### config.mk
export PLATFORM = asap7
export DESIGN_NAME = wb_port_arbiter_flat
export DESIGN_NICKNAME = d
export VERILOG_FILES = /design/src/rtl/wb_port_arbiter_pkg.sv /design/src/rtl/wb_port_arbiter_if.sv /design/src/rtl/wb_port_arbiter_aux_fifo.sv /design/src/rtl/wb_port_arbiter.sv /design/src/flat_wrapper.sv
export SDC_FILE = /design/constraint.sdc
export NUM_CORES = 1
export LEC_CHECK = 0
export ABC_CLOCK_PERIOD_IN_PS = 330
export BUFFER_PORTS_ARGS = -buffer_cell BUFx4_ASAP7_75t_R
export CORE_MARGIN = 1.5
export CORE_UTILIZATION = 56
export CORNER = TC
export CTS_CLUSTER_SIZE = 12
export DETAILED_ROUTE_END_ITERATION = 6
export PLACE_DENSITY = 0.82
export SETUP_SLACK_MARGIN = 30.0
export SYNTH_ARGS = -nofsm -noshare
export SYNTH_HDL_FRONTEND = slang
export SYNTH_HIERARCHICAL = 1
export SYNTH_MINIMUM_KEEP_SIZE = 0
export SYNTH_SLANG_ARGS = --single-unit
### constraint.sdc
# times in ps, capacitances in fF
create_clock -name clk -period 330 [get_ports clk]
set_input_delay 33 -clock clk [delete_from_list [all_inputs] [get_ports clk]]
set_output_delay 33 -clock clk [all_outputs]
set_load 3 [all_outputs]
### src/rtl/wb_port_arbiter_pkg.sv
// Shared definitions for the register-file write-port arbiter.
// Holds the FSM state encoding, the hard-wired zero register index and the
// default data/address widths shared with write_back_mux and the register file.
package wb_port_arbiter_pkg;

  // Default widths used across the writeback path.
  localparam int DEF_DATA_W = 32;
  localparam int DEF_ADDR_W = 5;

  // Register 0 is hard-wired to zero; writes to it are granted but dropped.
  localparam int REG_ZERO = 0;

  // Auxiliary write queue depth. The FIFO uses 1-bit pointers, so this is fixed at 2.
  localparam int FIFO_DEPTH = 2;

  // Wide enough for a STARVE_LIMIT of up to 15.
  typedef logic [3:0] starve_cnt_t;

  // Arbiter states: NORMAL gives the WB stage priority; FORCE is a single
  // stalled cycle in which the oldest aux write is retired.
  typedef enum logic {
    ST_NORMAL = 1'b0,
    ST_FORCE  = 1'b1
  } arb_state_e;

  // WB stage result select: load data or ALU result.
  function automatic logic [DEF_DATA_W-1:0] wb_select(
    input logic                  memtoreg,
    input logic [DEF_DATA_W-1:0] mem_data,
    input logic [DEF_DATA_W-1:0] alu_result
  );
    return memtoreg ? mem_data : alu_result;
  endfunction

endpackage

### src/rtl/wb_port_arbiter_if.sv
// Bus bundle between the pipeline/aux unit and the write-port arbiter.
// The slave modport is the arbiter's view; master is the requester/observer side.
interface wb_port_arbiter_if
  import wb_port_arbiter_pkg::*;
#(
  parameter int DATA_W = DEF_DATA_W,
  parameter int ADDR_W = DEF_ADDR_W
);

  // WB stage request
  logic              pipe_we;
  logic [ADDR_W-1:0] pipe_rd;
  logic [DATA_W-1:0] pipe_mem_data;
  logic [DATA_W-1:0] pipe_alu_result;
  logic              pipe_memtoreg;

  // Aux (mult/div) result handshake
  logic              aux_valid;
  logic              aux_ready;
  logic [ADDR_W-1:0] aux_rd;
  logic [DATA_W-1:0] aux_data;

  // Registered results
  logic              pipe_stall;
  logic              rf_we;
  logic [ADDR_W-1:0] rf_waddr;
  logic [DATA_W-1:0] rf_wdata;

  modport slave (
    input  pipe_we, pipe_rd, pipe_mem_data, pipe_alu_result, pipe_memtoreg,
    input  aux_valid, aux_rd, aux_data,
    output aux_ready,
    output pipe_stall, rf_we, rf_waddr, rf_wdata
  );

  modport master (
    output pipe_we, pipe_rd, pipe_mem_data, pipe_alu_result, pipe_memtoreg,
    output aux_valid, aux_rd, aux_data,
    input  aux_ready,
    input  pipe_stall, rf_we, rf_waddr, rf_wdata
  );

endinterface

### src/rtl/wb_port_arbiter_aux_fifo.sv
// Two-entry queue for aux register writes waiting on the write port.
// Push is ignored when full, pop is ignored when empty; both may happen in one
// cycle. Head outputs show the oldest entry; a new entry becomes visible at the
// head only after the edge that pushed it.
module wb_aux_fifo
  import wb_port_arbiter_pkg::*;
#(
  parameter int DATA_W = DEF_DATA_W,
  parameter int ADDR_W = DEF_ADDR_W
) (
  input  logic              clk,
  input  logic              rst_n,
  input  logic              i_push,
  input  logic [ADDR_W-1:0] i_rd,
  input  logic [DATA_W-1:0] i_data,
  input  logic              i_pop,
  output logic              o_full,
  output logic              o_empty,
  output logic [ADDR_W-1:0] o_head_rd,
  output logic [DATA_W-1:0] o_head_data
);

  logic              r_wr_ptr;
  logic              r_rd_ptr;
  logic [1:0]        r_count;
  logic [ADDR_W-1:0] r_mem_rd   [FIFO_DEPTH];
  logic [DATA_W-1:0] r_mem_data [FIFO_DEPTH];

  logic w_push;
  logic w_pop;

  assign o_full  = (r_count == 2'd2);
  assign o_empty = (r_count == 2'd0);
  assign w_push  = i_push && !o_full;
  assign w_pop   = i_pop && !o_empty;

  assign o_head_rd   = r_mem_rd[r_rd_ptr];
  assign o_head_data = r_mem_data[r_rd_ptr];

  // Pointer and occupancy update; 1-bit pointers wrap modulo 2 on their own.
  always_ff @(posedge clk or negedge rst_n) begin
    if (!rst_n) begin
      r_wr_ptr <= 1'b0;
      r_rd_ptr <= 1'b0;
      r_count  <= 2'd0;
    end else begin
      if (w_push) r_wr_ptr <= ~r_wr_ptr;
      if (w_pop)  r_rd_ptr <= ~r_rd_ptr;
      case ({w_push, w_pop})
        2'b10:   r_count <= r_count + 2'd1;
        2'b01:   r_count <= r_count - 2'd1;
        default: r_count <= r_count;
      endcase
    end
  end

  // Entry storage; contents are only meaningful while counted, so no reset.
  generate
    for (genvar gi = 0; gi < FIFO_DEPTH; gi++) begin : g_entry
      // Capture the pushed write into the slot the write pointer names.
      always_ff @(posedge clk) begin
        if (w_push && (r_wr_ptr == 1'(gi))) begin
          r_mem_rd[gi]   <= i_rd;
          r_mem_data[gi] <= i_data;
        end
      end
    end
  endgenerate

endmodule

### src/rtl/wb_port_arbiter.sv
// Register-file write-port arbiter for the MIPS pipeline.
// The WB stage has priority; aux (mult/div) results queue in a 2-entry FIFO.
// If the FIFO head is blocked for STARVE_LIMIT consecutive cycles, the arbiter
// spends one cycle in FORCE, stalling the pipeline and retiring the head.
// Optional build macro: WB_CONFLICT_CNT_EN adds a saturating conflict_cnt output.
module wb_port_arbiter
  import wb_port_arbiter_pkg::*;
#(
  parameter int DATA_W       = DEF_DATA_W,
  parameter int ADDR_W       = DEF_ADDR_W,
  parameter int STARVE_LIMIT = 4           // legal range 1..15
) (
  input  logic        clk,
  input  logic        rst_n,
`ifdef WB_CONFLICT_CNT_EN
  output logic [15:0] conflict_cnt,
`endif
  wb_port_arbiter_if.slave bus
);

  localparam starve_cnt_t STARVE_MAX = starve_cnt_t'(STARVE_LIMIT - 1);

  arb_state_e        r_state;
  arb_state_e        w_state_next;
  starve_cnt_t       r_starve_cnt;
  starve_cnt_t       w_starve_next;

  logic              w_fifo_full;
  logic              w_fifo_empty;
  logic              w_push;
  logic              w_pop;
  logic [ADDR_W-1:0] w_head_rd;
  logic [DATA_W-1:0] w_head_data;

  logic              w_grant;
  logic [ADDR_W-1:0] w_gnt_addr;
  logic [DATA_W-1:0] w_gnt_data;
  logic [DATA_W-1:0] w_pipe_data;

  logic              r_rf_we;
  logic [ADDR_W-1:0] r_rf_waddr;
  logic [DATA_W-1:0] r_rf_wdata;
  logic              r_pipe_stall;

  // Aux handshake: readiness depends on FIFO occupancy only.
  assign bus.aux_ready = !w_fifo_full;
  assign w_push        = bus.aux_valid && !w_fifo_full;

  assign w_pipe_data = DATA_W'(wb_select(bus.pipe_memtoreg,
                                         DEF_DATA_W'(bus.pipe_mem_data),
                                         DEF_DATA_W'(bus.pipe_alu_result)));

  wb_aux_fifo #(
    .DATA_W (DATA_W),
    .ADDR_W (ADDR_W)
  ) u_aux_fifo (
    .clk         (clk),
    .rst_n       (rst_n),
    .i_push      (w_push),
    .i_rd        (bus.aux_rd),
    .i_data      (bus.aux_data),
    .i_pop       (w_pop),
    .o_full      (w_fifo_full),
    .o_empty     (w_fifo_empty),
    .o_head_rd   (w_head_rd),
    .o_head_data (w_head_data)
  );

  // Arbitration: pick this cycle's writer, pop decision and starvation tracking.
  always_comb begin
    w_state_next  = r_state;
    w_starve_next = r_starve_cnt;
    w_grant       = 1'b0;
    w_pop         = 1'b0;
    w_gnt_addr    = r_rf_waddr;
    w_gnt_data    = r_rf_wdata;

    case (r_state)
      ST_NORMAL: begin
        if (bus.pipe_we) begin
          w_grant    = 1'b1;
          w_gnt_addr = bus.pipe_rd;
          w_gnt_data = w_pipe_data;
          if (!w_fifo_empty) begin
            // Head is blocked by the pipe; the blocked cycle that reaches the
            // limit arms the forced grant for the following cycle.
            if (r_starve_cnt == STARVE_MAX) w_state_next = ST_FORCE;
            w_starve_next = r_starve_cnt + starve_cnt_t'(1);
          end else begin
            w_starve_next = '0;
          end
        end else if (!w_fifo_empty) begin
          w_grant       = 1'b1;
          w_pop         = 1'b1;
          w_gnt_addr    = w_head_rd;
          w_gnt_data    = w_head_data;
          w_starve_next = '0;
        end else begin
          w_starve_next = '0;
        end
      end

      ST_FORCE: begin
        // Pipeline is stalled this cycle and will re-present its write.
        if (!w_fifo_empty) begin
          w_grant    = 1'b1;
          w_pop      = 1'b1;
          w_gnt_addr = w_head_rd;
          w_gnt_data = w_head_data;
        end
        w_starve_next = '0;
        w_state_next  = ST_NORMAL;
      end

      default: begin
        w_state_next  = ST_NORMAL;
        w_starve_next = '0;
      end
    endcase
  end

  // FSM state and starvation counter registers.
  always_ff @(posedge clk or negedge rst_n) begin
    if (!rst_n) begin
      r_state      <= ST_NORMAL;
      r_starve_cnt <= '0;
    end else begin
      r_state      <= w_state_next;
      r_starve_cnt <= w_starve_next;
    end
  end

  // Registered write port and stall: the grant shows up one clock later;
  // writes to the zero register are granted but never enabled.
  always_ff @(posedge clk or negedge rst_n) begin
    if (!rst_n) begin
      r_rf_we      <= 1'b0;
      r_rf_waddr   <= '0;
      r_rf_wdata   <= '0;
      r_pipe_stall <= 1'b0;
    end else begin
      r_rf_we      <= w_grant && (w_gnt_addr != ADDR_W'(REG_ZERO));
      r_pipe_stall <= (w_state_next == ST_FORCE);
      if (w_grant) begin
        r_rf_waddr <= w_gnt_addr;
        r_rf_wdata <= w_gnt_data;
      end
    end
  end

  assign bus.rf_we      = r_rf_we;
  assign bus.rf_waddr   = r_rf_waddr;
  assign bus.rf_wdata   = r_rf_wdata;
  assign bus.pipe_stall = r_pipe_stall;

`ifdef WB_CONFLICT_CNT_EN
  logic [15:0] r_conflict_cnt;

  // Count cycles in which the pipe wants the port while aux writes wait; saturates.
  always_ff @(posedge clk or negedge rst_n) begin
    if (!rst_n) begin
      r_conflict_cnt <= 16'd0;
    end else if (bus.pipe_we && !w_fifo_empty && (r_conflict_cnt != 16'hFFFF)) begin
      r_conflict_cnt <= r_conflict_cnt + 16'd1;
    end
  end

  assign conflict_cnt = r_conflict_cnt;
`else
  // Conflict counter is not built in this configuration.
`endif

endmodule
### src/flat_wrapper.sv
// flat-port wrapper written by rule: the top's interface ports become plain ports
module wb_port_arbiter_flat import wb_port_arbiter_pkg::*;
#(
  parameter int DATA_W       = DEF_DATA_W,
  parameter int ADDR_W       = DEF_ADDR_W,
  parameter int STARVE_LIMIT = 4                               
)
  (clk, rst_n, bus_pipe_we, bus_pipe_rd, bus_pipe_mem_data, bus_pipe_alu_result, bus_pipe_memtoreg, bus_aux_valid, bus_aux_rd, bus_aux_data, bus_aux_ready, bus_pipe_stall, bus_rf_we, bus_rf_waddr, bus_rf_wdata);
  wb_port_arbiter_if #(.DATA_W(DATA_W), .ADDR_W(ADDR_W)) bus_i ();
  input  logic clk;
  input  logic rst_n;
  input wire logic [$bits(bus_i.pipe_we)-1:0] bus_pipe_we;
  input wire logic [$bits(bus_i.pipe_rd)-1:0] bus_pipe_rd;
  input wire logic [$bits(bus_i.pipe_mem_data)-1:0] bus_pipe_mem_data;
  input wire logic [$bits(bus_i.pipe_alu_result)-1:0] bus_pipe_alu_result;
  input wire logic [$bits(bus_i.pipe_memtoreg)-1:0] bus_pipe_memtoreg;
  input wire logic [$bits(bus_i.aux_valid)-1:0] bus_aux_valid;
  input wire logic [$bits(bus_i.aux_rd)-1:0] bus_aux_rd;
  input wire logic [$bits(bus_i.aux_data)-1:0] bus_aux_data;
  output wire logic [$bits(bus_i.aux_ready)-1:0] bus_aux_ready;
  output wire logic [$bits(bus_i.pipe_stall)-1:0] bus_pipe_stall;
  output wire logic [$bits(bus_i.rf_we)-1:0] bus_rf_we;
  output wire logic [$bits(bus_i.rf_waddr)-1:0] bus_rf_waddr;
  output wire logic [$bits(bus_i.rf_wdata)-1:0] bus_rf_wdata;
  assign bus_i.pipe_we = bus_pipe_we;
  assign bus_i.pipe_rd = bus_pipe_rd;
  assign bus_i.pipe_mem_data = bus_pipe_mem_data;
  assign bus_i.pipe_alu_result = bus_pipe_alu_result;
  assign bus_i.pipe_memtoreg = bus_pipe_memtoreg;
  assign bus_i.aux_valid = bus_aux_valid;
  assign bus_i.aux_rd = bus_aux_rd;
  assign bus_i.aux_data = bus_aux_data;
  assign bus_aux_ready = bus_i.aux_ready;
  assign bus_pipe_stall = bus_i.pipe_stall;
  assign bus_rf_we = bus_i.rf_we;
  assign bus_rf_waddr = bus_i.rf_waddr;
  assign bus_rf_wdata = bus_i.rf_wdata;
  wb_port_arbiter #(.DATA_W(DATA_W), .ADDR_W(ADDR_W), .STARVE_LIMIT(STARVE_LIMIT)) u_core (.clk(clk), .rst_n(rst_n), .bus(bus_i));
endmodule
* Word level (Yosys, flattened, before mapping) *
Memory sizes are Yosys's and may differ from the RTL's.
Index checks and enable logic that the tools add are counted.

word-level totals
  bits in registers = 47
  RAM bits = 74
  bits of input ports = 111
  logic and storage cells = 63
  memories kept = 2

memories
  name                          words  bits a word  read ports  clocked after Yosys merged registers in  wr ports  line                            RTL
  u_core.u_aux_fifo.r_mem_data  2      32           1           0                                        1         wb_port_arbiter_aux_fifo.sv:27  logic [DATA_W-1:0] r_mem_data [FIFO_DEPTH];
  u_core.u_aux_fifo.r_mem_rd    2      5            1           0                                        1         wb_port_arbiter_aux_fifo.sv:26  logic [ADDR_W-1:0] r_mem_rd [FIFO_DEPTH];

operators by class
  add/sub/neg operators = 3
  equality and inequality tests = 4
  muxes and demuxes = 30
  bitwise logic cells = 3
  reduce and logical (&&, ||, !) cells = 13

operator list
  operator                                                            count
  32-bit 2-to-1 mux                                                   4
  32-bit one-hot mux with 2 select lines                              1
  32-bit OR reduction                                                 1
  5-bit 2-to-1 mux                                                    3
  1-bit 2-to-1 mux                                                    14
  5-bit one-hot mux with 2 select lines                               1
  4-bit 2-to-1 mux                                                    2
  4-bit one-hot mux with 2 select lines                               1
  1-bit logical AND                                                   6
  1-bit one-hot mux with 2 select lines                               3
  5-bit nonzero test                                                  1
  5-bit OR reduction                                                  1
  4-bit by 1-bit adder with 4-bit output, second input constant       1
  2-bit == test, second input constant                                2
  4-bit by 2-bit == test with 1-bit output, second input constant     1
  2-bit one-hot mux with 2 select lines                               1
  1-bit NOT                                                           3
  2-bit by 1-bit adder with 2-bit output, second input constant       1
  2-bit by 1-bit == test with 1-bit output, second input constant     1
  1-bit logical NOT                                                   2
  2-bit logical NOT                                                   1
  2-bit nonzero test                                                  1
  2-bit by 1-bit subtractor with 2-bit output, second input constant  1

* Logic depth before layout (Yosys ltp) *
Gate-level depths: netlist of the first run.

  depth in word-level cells = 9
  mapped depth = 10
  gate-level depth less buffers = 8

* Modules after synthesis *
The synthesis of the first run kept the hierarchy.

modules (own cells, without submodules)
  module           times used  cells an instance  area an instance (um^2)  seq. area each (um^2)
  wb_aux_fifo      1           383                50.666                   23.095
  wb_port_arbiter  1           307                40.343                   16.300

* Worst setup path before layout of the first run *
OpenSTA, ideal clock, no wires.

  path kind = reg2reg
  start = register u_core.u_aux_fifo.r_count[1]
  end = memory u_core/u_aux_fifo/r_mem_data[1][0] (netlist name)
  setup time = 18.3 ps
  arrival time = 291.4 ps
  data required time = 311.7 ps
  path slack = 20.3 ps
  stages on the path, launching flop included = 11
  buffers on the path = 2
  clock period less this slack = 309.7 ps
  cell sequence = DFFASRHQNx1 -> INVx1 -> AND2x2 -> INVx1 -> AND2x2 -> INVx1 -> AO211x2 -> BUFx6f -> BUFx6f -> NAND2x1 -> OA21x2

between the ends
  cells in the longest elaborated chain, start to end = 9
  elaborated cells between the ends (all ways) = 13
  classes of those cells = eq/ne: 1; mux: 6; reduce/logical: 6

RTL lines
  what                                    line                            RTL
  from (decl)                             wb_port_arbiter_aux_fifo.sv:25  logic [1:0] r_count;
  from (signal assigned)                  wb_port_arbiter_aux_fifo.sv:50  2'b10: r_count <= r_count + 2'd1;
  from (signal assigned)                  wb_port_arbiter_aux_fifo.sv:51  2'b01: r_count <= r_count - 2'd1;
  from (signal assigned)                  wb_port_arbiter_aux_fifo.sv:52  default: r_count <= r_count;
  2-bit == test (*)                       wb_port_arbiter_aux_fifo.sv:32  assign o_full = (r_count == 2'd2);
  net u_core.w_fifo_full                  wb_port_arbiter.sv:28           logic w_fifo_full;
  1-bit logical NOT (*)                   --
  net bus_aux_ready                       flat_wrapper.sv:20              output wire logic [$bits(bus_i.aux_ready)-1:0] bus_aux_ready;
  1-bit logical AND (*)                   wb_port_arbiter.sv:47           assign w_push = bus.aux_valid && !w_fifo_full;
  net u_core.w_push                       wb_port_arbiter.sv:30           logic w_push;
  1-bit logical AND (*)                   wb_port_arbiter_aux_fifo.sv:34  assign w_push = i_push && !o_full;
  1-bit logical AND                       wb_port_arbiter_aux_fifo.sv:62  if (w_push && (r_wr_ptr == 1'(gi))) begin
  1-bit 2-to-1 mux                        wb_port_arbiter_aux_fifo.sv:62
  1-bit 2-to-1 mux (not written as such)  wb_port_arbiter_aux_fifo.sv:64  r_mem_data[gi] <= i_data;
  32-bit OR reduction (no line)           --
  1-bit 2-to-1 mux (no line)              --
  to (decl)                               wb_port_arbiter_aux_fifo.sv:27

Mark *: on every way through the listed nets, which the timed path passes. The rest lies on a longest branch.

* Worst setup path in the final report of the first run *
  start = register u_core.u_aux_fifo.r_count[1]
  end = memory u_core/u_aux_fifo/r_mem_data[0][21] (netlist name)

between the ends
  cells in the longest elaborated chain, start to end = 9
  elaborated cells between the ends (all ways) = 13
  classes of those cells = eq/ne: 1; mux: 6; reduce/logical: 6

RTL lines
  what                                    line
  2-bit == test (*)                       wb_port_arbiter_aux_fifo.sv:32
  net u_core.w_fifo_full                  wb_port_arbiter.sv:28
  1-bit logical NOT (*)                   wb_port_arbiter.sv:47
  1-bit logical AND (*)                   wb_port_arbiter.sv:47
  net u_core.w_push                       wb_port_arbiter.sv:30
  1-bit logical AND (*)                   wb_port_arbiter_aux_fifo.sv:34
  1-bit logical AND                       wb_port_arbiter_aux_fifo.sv:62
  1-bit 2-to-1 mux                        wb_port_arbiter_aux_fifo.sv:62
  1-bit 2-to-1 mux (not written as such)  wb_port_arbiter_aux_fifo.sv:64
  32-bit OR reduction (no line)           --
  1-bit 2-to-1 mux (no line)              --

Marked as above.

==> reports/metrics.cfg, run 1 <==
[routing]
drt_pass1_iterations = 4
m2_length_um = 795
remaining_drc_errors = 0
antenna_left = 0
vias = 7040
wl_m3_um = 975
m4_length_um = 234
routed_wire_length_per_instance_um = 1.92
dr.first_iter.drc_count = 178
routed_via_density = 6.46
finalWirelength_um = 2100

[synth]
avgSynthCellArea_um2 = 0.132
seq_area_frac_synth = 0.433
largest_family_of_logic_cells_by_synthesized_area = compound AO/OA/AOI/OAI gates
ys.warnings.count = 34
synth.ff_latch_count = 121
synth_xor_xnor_area_share = 0.00705
synth.top_cell.area_share = 0.237
synth_simple_gate_area_frac = 0.201
netlist_area_um2 = 91.0
synthDistinctLibCells = 29
synth_fa_ha_area_frac = 0
synthCells = 690
synth_compound_gate_area_share = 0.265
synth_largest_area_cell = DFFHQNx1
synth.area.top_cells = DFFHQNx1, DFFASRHQNx1, OA21x2

[worst_setup_path]
crit_path_end_kind = register
worst-endpoint-required_ps = 398
category_of_the_worst_setup_path_launch_point = register
critical_path_class = register to register
crit_path_max_fanout = 74
critical_path_arrival_ps = 361
setup.reg_to_reg.worst_slack_ps = 37

[final_layout]
num-fill-cells = 725
most_common_cell_after_layout_fill_and_taps_aside = BUFx4
area_of_combinational_cells_with_multiple_inputs_um2 = 43.6
fraction_of_layout_cells_with_a_size_suffix_above_1 = 0.562
final_cell_mix = BUFx4, BUFx2, OA21x2
num_antenna_cells = 0
final_stage_net_count = 1096
instances_no_fill = 1090
stdcell_area_um2 = 123
areaGrowthSynthToFinish_pct = 34.7
register_area_um2 = 39.4

[grt]
first_pass_grt_wire_length_um = 3210
overflow = 0
maximum_number_of_pins_on_one_net_before_global_route_repair = 75
first_global_vias = 6627
groute.usage.overall = 0.0997

[die]
design.die.area_um2 = 248
fp.coreArea_um2 = 158
die_height_um = 15.7
initial_core_util = 0.577
fp.dieW_um = 15.7
pin_count = 151
std_cell_rows = 46

[clocking]
cts.root.buffer_cell = BUFx4
clock_latency_ps = 82
numCtsBuffers = 17
cts_num_sinks = 121
clkTransAtPathRegs_ps = 14
cts_tree = done
clock_tree.buffer_depth = 2
htree_num_levels = 4

[sta]
final-hold-violation-count = 0
timing.clock.skew_ps = 5.21
final_critical_path_setup_slack_ps = 36.9
final-setup-viol-count = 0
slew_violations = 0
final_min_period_over_clock_period = 0.888
relSlewSlack = 0.312
final.setup.tns_ps = 0
rsz_0062_raised_after_global_routing = false
clock_period_minus_final_worst_setup_slack_ps = 293
worst_slew_pin_slew_ps = 220
achievable-frequency_mhz = 3410

[place]
hpwlAfterDp_um = 1450
place.detailed.instances = 939
placement.setup.worst_slack_ps = 19.0
placement.cell_area_um2 = 107
port-buffer-count = 150
routabilityCongestion = 0.553

[power_and_ir_drop]
power.share.sequential = 0.334
sw_frac_of_total = 0.327
power.density_cell_area_nw_per_um2 = 22200
p_total_mw = 2.73
power.internal_mw = 1.83
share_comb_of_total_power = 0.488
net-switching-power_mw = 0.891
p_leak_nw = 101
ir_drop_mv = 7.55
relative_contribution_of_the_clock_network_to_total_power = 0.178

[worst_hold_path]
min-delay-path-class = input port to register

[flow_run]
timing.max_cap.violations = 0

[outcome]
run_status = finished, final reports clean

==> cells in the mapped netlist <==
| cell | number |
|---|---|
| OA21x2 | 104 |
| INVx1 | 82 |
| AND2x2 | 78 |
| DFFHQNx1 | 74 |
| NAND2x1 | 74 |
| DFFASRHQNx1 | 47 |
| AO21x1 | 46 |
| NOR2x1 | 38 |
| BUFx2 | 34 |
| AO21x2 | 30 |
| AO221x1 | 30 |
| OR2x2 | 9 |
| BUFx6f | 7 |
| OA211x2 | 5 |
| AND3x1 | 4 |
| OA31x2 | 4 |
| XOR2x2 | 4 |
| BUFx12f | 3 |
| BUFx4f | 3 |
| BUFx3 | 2 |
| OAI21x1 | 2 |
| OR3x1 | 2 |
| TIEHIx1 | 2 |
| AND4x1 | 1 |
| AO211x2 | 1 |
| INVx2 | 1 |
| NAND2x2 | 1 |
| OA22x2 | 1 |
| OR4x1 | 1 |
==> sequential cells by signal, summed over array words and instances, names as in the netlist <==
register / cells
u_core/u_aux_fifo/r_mem_data: 64
u_core/bus.rf_wdata: 32
u_core/u_aux_fifo/r_mem_rd: 10
u_core/bus.rf_waddr: 5
u_core/r_starve_cnt: 4
u_core/u_aux_fifo/r_count: 2
u_core/bus.pipe_stall: 1
u_core/bus.rf_we: 1
u_core/u_aux_fifo/r_rd_ptr: 1
u_core/u_aux_fifo/r_wr_ptr: 1
==> power groups by stage <==
stage | sequential, mW | clock [mW] | combinational [mW]
3_5_place_dp | 0.917 | 0 | 1.27
6_report | 0.911 | 0.486 | 1.33
5_1_grt | 0.921 | 0.503 | 1.39
4_1_cts | 0.906 | 0.488 | 1.30
3_3_place_gp | 0.913 | 0 | 1.25
2_1_floorplan | 0.905 | 0 | 1.08
==> worst max-delay path: stages (launching register included) <==
cell and delay [ps]:
DFFASRHQNx1 72, INVx2 19, AND2x2 25, INVx2 9
AND2x4 21, OA211x2 40, BUFx16f 35, NOR2x1 21
AO21x1 20
==> per-stage QoR <==
| stage | hold WS (ps) | utilization |
|---|---|---|
| 4_1_cts | 0.0121 | 0.761 |
| 6_report | 4.09 | 0.778 |
| 3_3_place_gp | 60.2 | 0.682 |
| 5_1_grt | 0.0564 | 0.778 |
| 2_1_floorplan | 11.8 | - |
| 3_5_place_dp | 59.5 | 0.682 |
==> path summary, 6_finish.rpt <==
path / start / end / cells after the start
worst max-delay path: u_core/u_aux_fifo/r_count[1] / u_core/u_aux_fifo/r_mem_data[0][21] / 8
worst min-delay path: bus_pipe_alu_result[24] / u_core/bus.rf_wdata[24] / 3
worst max register to register: u_core/u_aux_fifo/r_count[1] / u_core/u_aux_fifo/r_mem_data[0][21] / 8
worst min register to register: u_core/r_starve_cnt[3] / u_core/bus.pipe_stall / 1
max in group asynchronous: rst_n / u_core/bus.rf_wdata[30] / 3
min in group asynchronous: rst_n / u_core/bus.rf_wdata[2] / 3
==> layout make-up <==
class                   count  area share
clock inverters             4     0.00238
clock buffers              28      0.0413
inverters                  83      0.0301
well taps                  92      0.0219
repair buffers            280       0.211
multi-input cells         435       0.356
tie cells                  47      0.0168
flip-flops and latches    121       0.321
==> what timing repair did <==
item | CTS | global route
setup endpoints to repair | 61 | 91
hold buffers | 96 | 16
pin swaps | 0 | 1
setup buffers | 1 | 4
gates resized for setup | 2 | 17
hold endpoints to repair | 142 | 19
cloned | 0 | 2
==> per-layer routing <==
metal / track usage / part of all wire / vias up
M1: - / - / 2794
M2: 0.234 / 0.38 / 3678
M3: 0.192 / 0.47 / 466
M4: 0.0283 / 0.11 / 102
M5: 0.0331 / 0.043 / 0
M6: 0 / 0 / 0
M7: 0 / 0 / -
==> kinds of logic (layout without fill, tap and decap cells) <==
family	count (synthesis)	in the layout
buf+inv	132	395
compound gates	223	223
simple gates	208	208
xor+xnor	4	4
other cells	2	47
flops	121	121
Power figures use the tool's default switching activity.
==> run 2: changes to the inputs <==
--- a/config.mk
+++ b/config.mk
@@ -5,7 +5,7 @@
 export SDC_FILE = /design/constraint.sdc
 export NUM_CORES = 1
 export LEC_CHECK = 0
-export ABC_CLOCK_PERIOD_IN_PS = 330
+export ABC_CLOCK_PERIOD_IN_PS = 340
 export BUFFER_PORTS_ARGS = -buffer_cell BUFx4_ASAP7_75t_R
 export CORE_MARGIN = 1.5
 export CORE_UTILIZATION = 56
==> constraint.sdc (replaced) <==
# times in ps, capacitances in fF
create_clock -name clk -period 340 [get_ports clk]
set_input_delay 34 -clock clk [delete_from_list [all_inputs] [get_ports clk]]
set_output_delay 34 -clock clk [all_outputs]
set_load 3 [all_outputs]
==> run 2 against run 1 <==
Die area unchanged. Sequential share of layout area about the same. Core utilization down 0.074 points. Via count up 1.9%. Clock-buffer cell count down 4. Wire length up 2.0%. Highest routed layer unchanged.
==> reports/metrics.cfg, run 2 (synthesis gave the netlist of run 1 again) <==
[routing]
top_signal_layer_used = M5  ; unchanged
dr.first_iter.drc_count = 148  ; was 178
vias = 7176  ; was 7040
wl_m3_um = 1010  ; was 975 um
m2_length_um = 766  ; was 795 um
m4_length_um = 258  ; was 234 um
remaining_drc_errors = 0  ; unchanged
drt_pass1_iterations = 4  ; unchanged
routed_via_density = 6.55  ; was 6.46
routed_wire_length_per_instance_um = 1.95  ; was 1.92 um
finalWirelength_um = 2140  ; was 2100 um
antenna_left = 0  ; unchanged

[sta]
rsz_0062_raised_after_global_routing = false  ; unchanged
worst_slew_pin_slew_ps = 229  ; was 220 ps
slew_violations = 0  ; unchanged
final-hold-violation-count = 0  ; unchanged
final_min_period_over_clock_period = 0.894  ; was 0.888
achievable-frequency_mhz = 3290  ; was 3410 MHz
final.setup.tns_ps = 0  ; unchanged
relSlewSlack = 0.284  ; was 0.312
clock_period_minus_final_worst_setup_slack_ps = 304  ; was 293 ps
final-setup-viol-count = 0  ; unchanged
timing.clock.skew_ps = 8.55  ; was 5.21 ps

[worst_hold_path]
min-delay-path-class = input port to register  ; unchanged

[final_layout]
num-fill-cells = 737  ; was 725
num_antenna_cells = 0  ; unchanged
fraction_of_layout_cells_with_a_size_suffix_above_1 = 0.561  ; was 0.562
most_common_cell_after_layout_fill_and_taps_aside = BUFx4  ; unchanged
stdcell_area_um2 = 122  ; was 123 um2
areaGrowthSynthToFinish_pct = 34.6  ; was 34.7%
max_flop_register = u_core/u_aux_fifo/r_mem_data  ; unchanged
final_cell_mix = BUFx4, BUFx2, OA21x2  ; unchanged
instances_no_fill = 1096  ; was 1090
final_stage_net_count = 1104  ; was 1096
largest_register_ff_count = 64  ; unchanged

[place]
routabilityCongestion = 0.560  ; was 0.553
place.detailed.instances = 942  ; was 939
placement.cell_area_um2 = 108  ; was 107 um2
hpwlAfterDp_um = 1460  ; was 1450 um
port-buffer-count = 150  ; unchanged

[die]
fp.coreArea_um2 = 158  ; unchanged
std_cell_rows = 46  ; unchanged
initial_core_util = 0.577  ; unchanged
pin_count = 151  ; unchanged
fp.dieW_um = 15.7  ; unchanged
die_height_um = 15.7  ; unchanged
design.die.area_um2 = 248  ; unchanged

[power_and_ir_drop]
relative_contribution_of_the_clock_network_to_total_power = 0.169  ; was 0.178
share_comb_of_total_power = 0.493  ; was 0.488
p_leak_nw = 100  ; was 101 nW
ir_drop_mv = 7.24  ; was 7.55 mV
power.density_cell_area_nw_per_um2 = 21400  ; was 22200 nW/um2
p_total_mw = 2.62  ; was 2.73 mW
power.share.sequential = 0.337  ; was 0.334
net-switching-power_mw = 0.863  ; was 0.891 mW
sw_frac_of_total = 0.330  ; was 0.327
power.internal_mw = 1.75  ; was 1.83 mW

[clocking]
numCtsBuffers = 17  ; unchanged
htree_num_levels = 4  ; unchanged
clock_tree.buffer_depth = 2  ; unchanged
clock_latency_ps = 85  ; was 82 ps
cts.root.buffer_cell = BUFx4  ; unchanged
cts_num_sinks = 121  ; unchanged
cts_tree = done  ; unchanged
clkTransAtPathRegs_ps = 15  ; was 14 ps

[grt]
first_pass_grt_wire_length_um = 3200  ; was 3210 um
first_global_vias = 6637  ; was 6627
maximum_number_of_pins_on_one_net_before_global_route_repair = 55  ; was 75
overflow = 0  ; unchanged
groute.usage.overall = 0.0996  ; was 0.0997

[flow_run]
timing.max_cap.violations = 0  ; unchanged

[worst_setup_path]
category_of_the_worst_setup_path_launch_point = register  ; unchanged
crit_path_end_kind = register  ; unchanged
worst-endpoint-required_ps = 403  ; was 398 ps
crit_path_frequent_cell = AND2x2  ; was INVx2
crit_path_max_fanout = 35  ; was 74
slowest_delay_ps = 70  ; was 72 ps
setup.reg_to_reg.worst_slack_ps = 36  ; was 37 ps
cp_slowest_cell = DFFASRHQNx1  ; unchanged
crit_path_cell_trace = BUFx3 -> AND2x2 -> INVx1 -> BUFx6f -> AND2x2 -> AO221x1 -> OA21x2  ; was INVx2 -> AND2x2 -> INVx2 -> AND2x4 -> OA211x2 -> BUFx16f -> NOR2x1 -> AO21x1
critical_path_class = register to register  ; unchanged
critical_path_arrival_ps = 368  ; was 361 ps

[outcome]
run_status = finished, final reports clean  ; unchanged

==> run 2: cell types whose count changed in the layout (fill, tap and decap cells not counted), sizes merged <==
cell / delta
INV: +2
BUF: +4
==> run 2: through the flow <==
stage	utilization	setup WS, ps	hold slack (ps)
after floorplan	-	30.3	12.8
after global placement	0.683	27.6	58.6
after detailed placement	0.683	14.0	58.9
after CTS	0.758	33.9	0.0247
after global routing	0.777	29.2	0.0954
final	0.777	35.9	4.63
==> run 2: layout make-up <==
| class | instances | area (um2) | area share |
|---|---|---|---|
| clock buffers | 24 | 4.48 | 0.0365 |
| clock inverters | 6 | 0.437 | 0.00357 |
| inverters | 83 | 3.67 | 0.0300 |
| multi-input cells | 435 | 43.5 | 0.355 |
| flip-flops and latches | 121 | 39.4 | 0.322 |
| well taps | 92 | 2.68 | 0.0219 |
| tie cells | 47 | 2.06 | 0.0168 |
| repair buffers | 288 | 26.3 | 0.215 |
==> run 2: repair_timing <==
| item | 4_1_cts | 5_1_grt |
|---|---|---|
| endpoints found under the setup margin | 67 | 98 |
| pin swaps | 0 | 2 |
| gates resized for setup | 2 | 14 |
| hold buffers | 93 | 24 |
| gates cloned | 0 | 1 |
| endpoints found under the hold margin | 140 | 28 |
| setup buffers | 1 | 5 |
==> run 2: path summary, 6_finish.rpt <==
| kind | start | end | cells past startpoint |
|---|---|---|---|
| worst max-delay path | u_core/u_aux_fifo/r_count[1] | u_core/bus.rf_wdata[14] | 7 |
| worst min-delay path | bus_pipe_alu_result[31] | u_core/bus.rf_wdata[31] | 3 |
| worst max register to register | u_core/u_aux_fifo/r_count[1] | u_core/bus.rf_wdata[14] | 7 |
| worst min register to register | u_core/r_starve_cnt[3] | u_core/bus.pipe_stall | 1 |
| max in group asynchronous | rst_n | u_core/bus.rf_we | 3 |
| min in group asynchronous | rst_n | u_core/bus.rf_wdata[20] | 3 |
==> run 2: metal layers <==
metal,up-vias,global-route usage
M6,0,0
M3,493,0.192
M2,3779,0.228
M1,2808,-
M5,0,0.0346
M7,-,0
M4,96,0.0334
==> run 2: power groups by stage <==
stage	clock [mW]	combinational [mW]	sequential [mW]
2_1_floorplan	0	1.04	0.878
3_3_place_gp	0	1.21	0.886
3_5_place_dp	0	1.23	0.889
4_1_cts	0.445	1.26	0.879
5_1_grt	0.458	1.35	0.893
6_report	0.443	1.29	0.884
==> run 2: critical path, delay by kind of cell, from the launching register on <==
kind	cells	cell delay (ps)
compound gates	2	45
buf+inv	3	100
simple gates	2	57
flops	1	70
==> run 3: changes to the inputs <==
--- a/config.mk
+++ b/config.mk
@@ -10,9 +10,9 @@
 export CORE_MARGIN = 1.5
 export CORE_UTILIZATION = 56
 export CORNER = TC
-export CTS_CLUSTER_SIZE = 12
+export CTS_CLUSTER_SIZE = 14
 export DETAILED_ROUTE_END_ITERATION = 6
-export PLACE_DENSITY = 0.82
+export PLACE_DENSITY = 0.8
 export SETUP_SLACK_MARGIN = 30.0
 export SYNTH_ARGS = -nofsm -noshare
 export SYNTH_HDL_FRONTEND = slang
==> run 3 against run 2 <==
Sequential power shrank 0.6%. Core utilization is 0.91 points lower. Sequential share of layout area up 0.38 points. Cell area decreased by 1.2%. Clock skew down 3.6 ps. Clock-buffer cell count is 1 higher. Die area stayed put. Clock power rose by 0.9%. Global-route usage about the same. Total power fell by 1.2%. Flip-flop and latch count stayed put. Setup slack got worse by 1.9 ps.
==> reports/metrics.cfg, run 3 (synthesis gave the netlist of run 1 again) <==
[routing]
vias = 7008  ; was 7176
routed_via_density = 6.45  ; was 6.55
drt_pass1_iterations = 4  ; unchanged
dr.first_iter.drc_count = 164  ; was 148
routed_wire_length_per_instance_um = 1.91  ; was 1.95 um
antenna_left = 0  ; unchanged
remaining_drc_errors = 0  ; unchanged
finalWirelength_um = 2070  ; was 2140 um

[power_and_ir_drop]
relative_contribution_of_the_clock_network_to_total_power = 0.173  ; was 0.169
power.internal_mw = 1.74  ; was 1.75 mW
net-switching-power_mw = 0.847  ; was 0.863 mW
power.density_cell_area_nw_per_um2 = 21400  ; about the same
sw_frac_of_total = 0.327  ; was 0.330
power.share.sequential = 0.340  ; was 0.337
ir_drop_mv = 6.37  ; was 7.24 mV
share_comb_of_total_power = 0.488  ; was 0.493
p_leak_nw = 98.1  ; was 100 nW

[flow_run]
timing.max_cap.violations = 0  ; unchanged

[sta]
final.setup.tns_ps = 0  ; unchanged
rsz_0062_raised_after_global_routing = false  ; unchanged
slew_violations = 0  ; unchanged
timing.clock.skew_ps = 4.97  ; was 8.55 ps
clock_period_minus_final_worst_setup_slack_ps = 306  ; was 304 ps
worst_slew_pin_slew_ps = 229  ; about the same
final-setup-viol-count = 0  ; unchanged
achievable-frequency_mhz = 3270  ; was 3290 MHz
final-hold-violation-count = 0  ; unchanged
final_min_period_over_clock_period = 0.900  ; was 0.894
relSlewSlack = 0.283  ; was 0.284

[final_layout]
areaGrowthSynthToFinish_pct = 33.0  ; was 34.6%
fraction_of_layout_cells_with_a_size_suffix_above_1 = 0.551  ; was 0.561
most_common_cell_after_layout_fill_and_taps_aside = BUFx4  ; unchanged
final_stage_net_count = 1093  ; was 1104
num_antenna_cells = 0  ; unchanged
final_util = 0.768  ; was 0.777
max_flop_register = u_core/u_aux_fifo/r_mem_data  ; unchanged
largest_register_ff_count = 64  ; unchanged
final_cell_mix = BUFx4, BUFx2, OA21x2  ; unchanged

[clocking]
numCtsBuffers = 17  ; unchanged
cts_tree = done  ; unchanged
clkTransAtPathRegs_ps = 13  ; was 15 ps
clock_latency_ps = 82  ; was 85 ps
htree_num_levels = 4  ; unchanged
cts_num_sinks = 121  ; unchanged
clock_tree.buffer_depth = 2  ; unchanged
cts.root.buffer_cell = BUFx4  ; unchanged

[worst_setup_path]
crit_path_max_fanout = 54  ; was 35
r2r-start = u_core/u_aux_fifo/r_count[1]  ; unchanged
worst_path_buffer_plus_inverter_count = 4  ; was 3
category_of_the_worst_setup_path_launch_point = register  ; unchanged
largest_delay_contributor_family_on_the_critical_path = simple AND/OR/NAND/NOR gates  ; was buffers and inverters
cp-startpoint = u_core/u_aux_fifo/r_count[1]  ; unchanged
critical_path_arrival_ps = 374  ; was 368 ps
slowest_delay_ps = 64  ; was 70 ps
cp_slowest_cell = DFFASRHQNx1  ; unchanged
critical_path_class = register to register  ; unchanged
worst-endpoint-required_ps = 408  ; was 403 ps
crit_path_cell_trace = INVx2 -> AND2x2 -> INVx1 -> AND2x2 -> INVx2 -> AO211x2 -> BUFx10 -> NAND2x1 -> OA21x2  ; was BUFx3 -> AND2x2 -> INVx1 -> BUFx6f -> AND2x2 -> AO221x1 -> OA21x2
crit_path_end_kind = register  ; unchanged

[die]
pin_count = 151  ; unchanged
die_height_um = 15.7  ; unchanged
fp.coreArea_um2 = 158  ; unchanged
initial_core_util = 0.577  ; unchanged
design.die.area_um2 = 248  ; unchanged
fp.dieW_um = 15.7  ; unchanged
std_cell_rows = 46  ; unchanged

[grt]
groute.layer.m2.usage = 0.245  ; was 0.228
globalRoutem3Util = 0.178  ; was 0.192
first_pass_grt_wire_length_um = 3190  ; was 3200 um
overflow = 0  ; unchanged
grt_busiest_layer = M2  ; unchanged
grtUsagem4 = 0.0316  ; was 0.0334
groute.usage.overall = 0.0995  ; was 0.0996
maximum_number_of_pins_on_one_net_before_global_route_repair = 68  ; was 55
first_global_vias = 6428  ; was 6637

[place]
hpwlAfterDp_um = 1440  ; was 1460 um
port-buffer-count = 150  ; unchanged
routabilityCongestion = 0.551  ; was 0.560

[outcome]
run_status = finished, final reports clean  ; unchanged

[worst_hold_path]
min-delay-path-class = input port to register  ; unchanged
hold_path.startpoint = bus_pipe_alu_result[21]  ; was bus_pipe_alu_result[31]

run 3: layout make-up:
class	instances	area, um2
clock buffers	25	4.62
well taps	92	2.68
repair buffers	277	25.1
inverters	83	3.67
clock inverters	6	0.408
multi-input cells	435	43.1
fillers	754	36.6
flip-flops and latches	121	39.4
tie cells	47	2.06
run 3: worst register-to-register path, stage delays in order (launching register included):
cell and delay [ps]:
DFFASRHQNx1 64, INVx2 17, AND2x2 26, INVx1 12
AND2x2 28, INVx2 15, AO211x2 28, BUFx10 34
NAND2x1 45, OA21x2 25
run 3: path summary, 6_finish.rpt:
kind	cells after the start	slack, ps	endpoint
max in group asynchronous	3	253	u_core/bus.rf_wdata[2]
min in group asynchronous	3	26	u_core/bus.rf_wdata[19]
worst max-delay path	9	34	u_core/u_aux_fifo/r_mem_data[1][21]
worst max register to register	9	34	u_core/u_aux_fifo/r_mem_data[1][21]
worst min-delay path	3	5	u_core/bus.rf_wdata[21]
worst min register to register	1	64	u_core/bus.pipe_stall
run 3: routing by layer:
layer,part of all wire,wire length (um)
M4,0.13,263
M2,0.38,796
M5,0.046,96
M6,0,0
M3,0.44,912
M7,0,0
run 3: metrics by stage:
step                setup slack, ps  cell area (um2)  hold WS, ps  cells  power (mW)
floorplan                      30.3             93.0         12.8    735        1.92
global placement               28.0              107         60.5    940        2.10
detailed placement             14.8              107         60.8    940        2.12
CTS                            40.2              119       0.0134   1053        2.58
global route                   29.9              121        0.367   1086        2.67
finish                         34.0              121         4.76   1086        2.59
run 3: power by group through the flow:
stage	clock [mW]	combinational [mW]	sequential, mW
2_1_floorplan	0	1.04	0.878
3_3_place_gp	0	1.21	0.887
3_5_place_dp	0	1.23	0.889
4_1_cts	0.451	1.25	0.878
5_1_grt	0.464	1.32	0.889
6_report	0.447	1.26	0.879
run 3: repair_timing:
action | in CTS | in global routing
setup endpoints to repair | 30 | 42
hold endpoints to repair | 132 | 41
hold buffers | 80 | 33
setup buffers | 2 | 0
resized for setup | 2 | 4
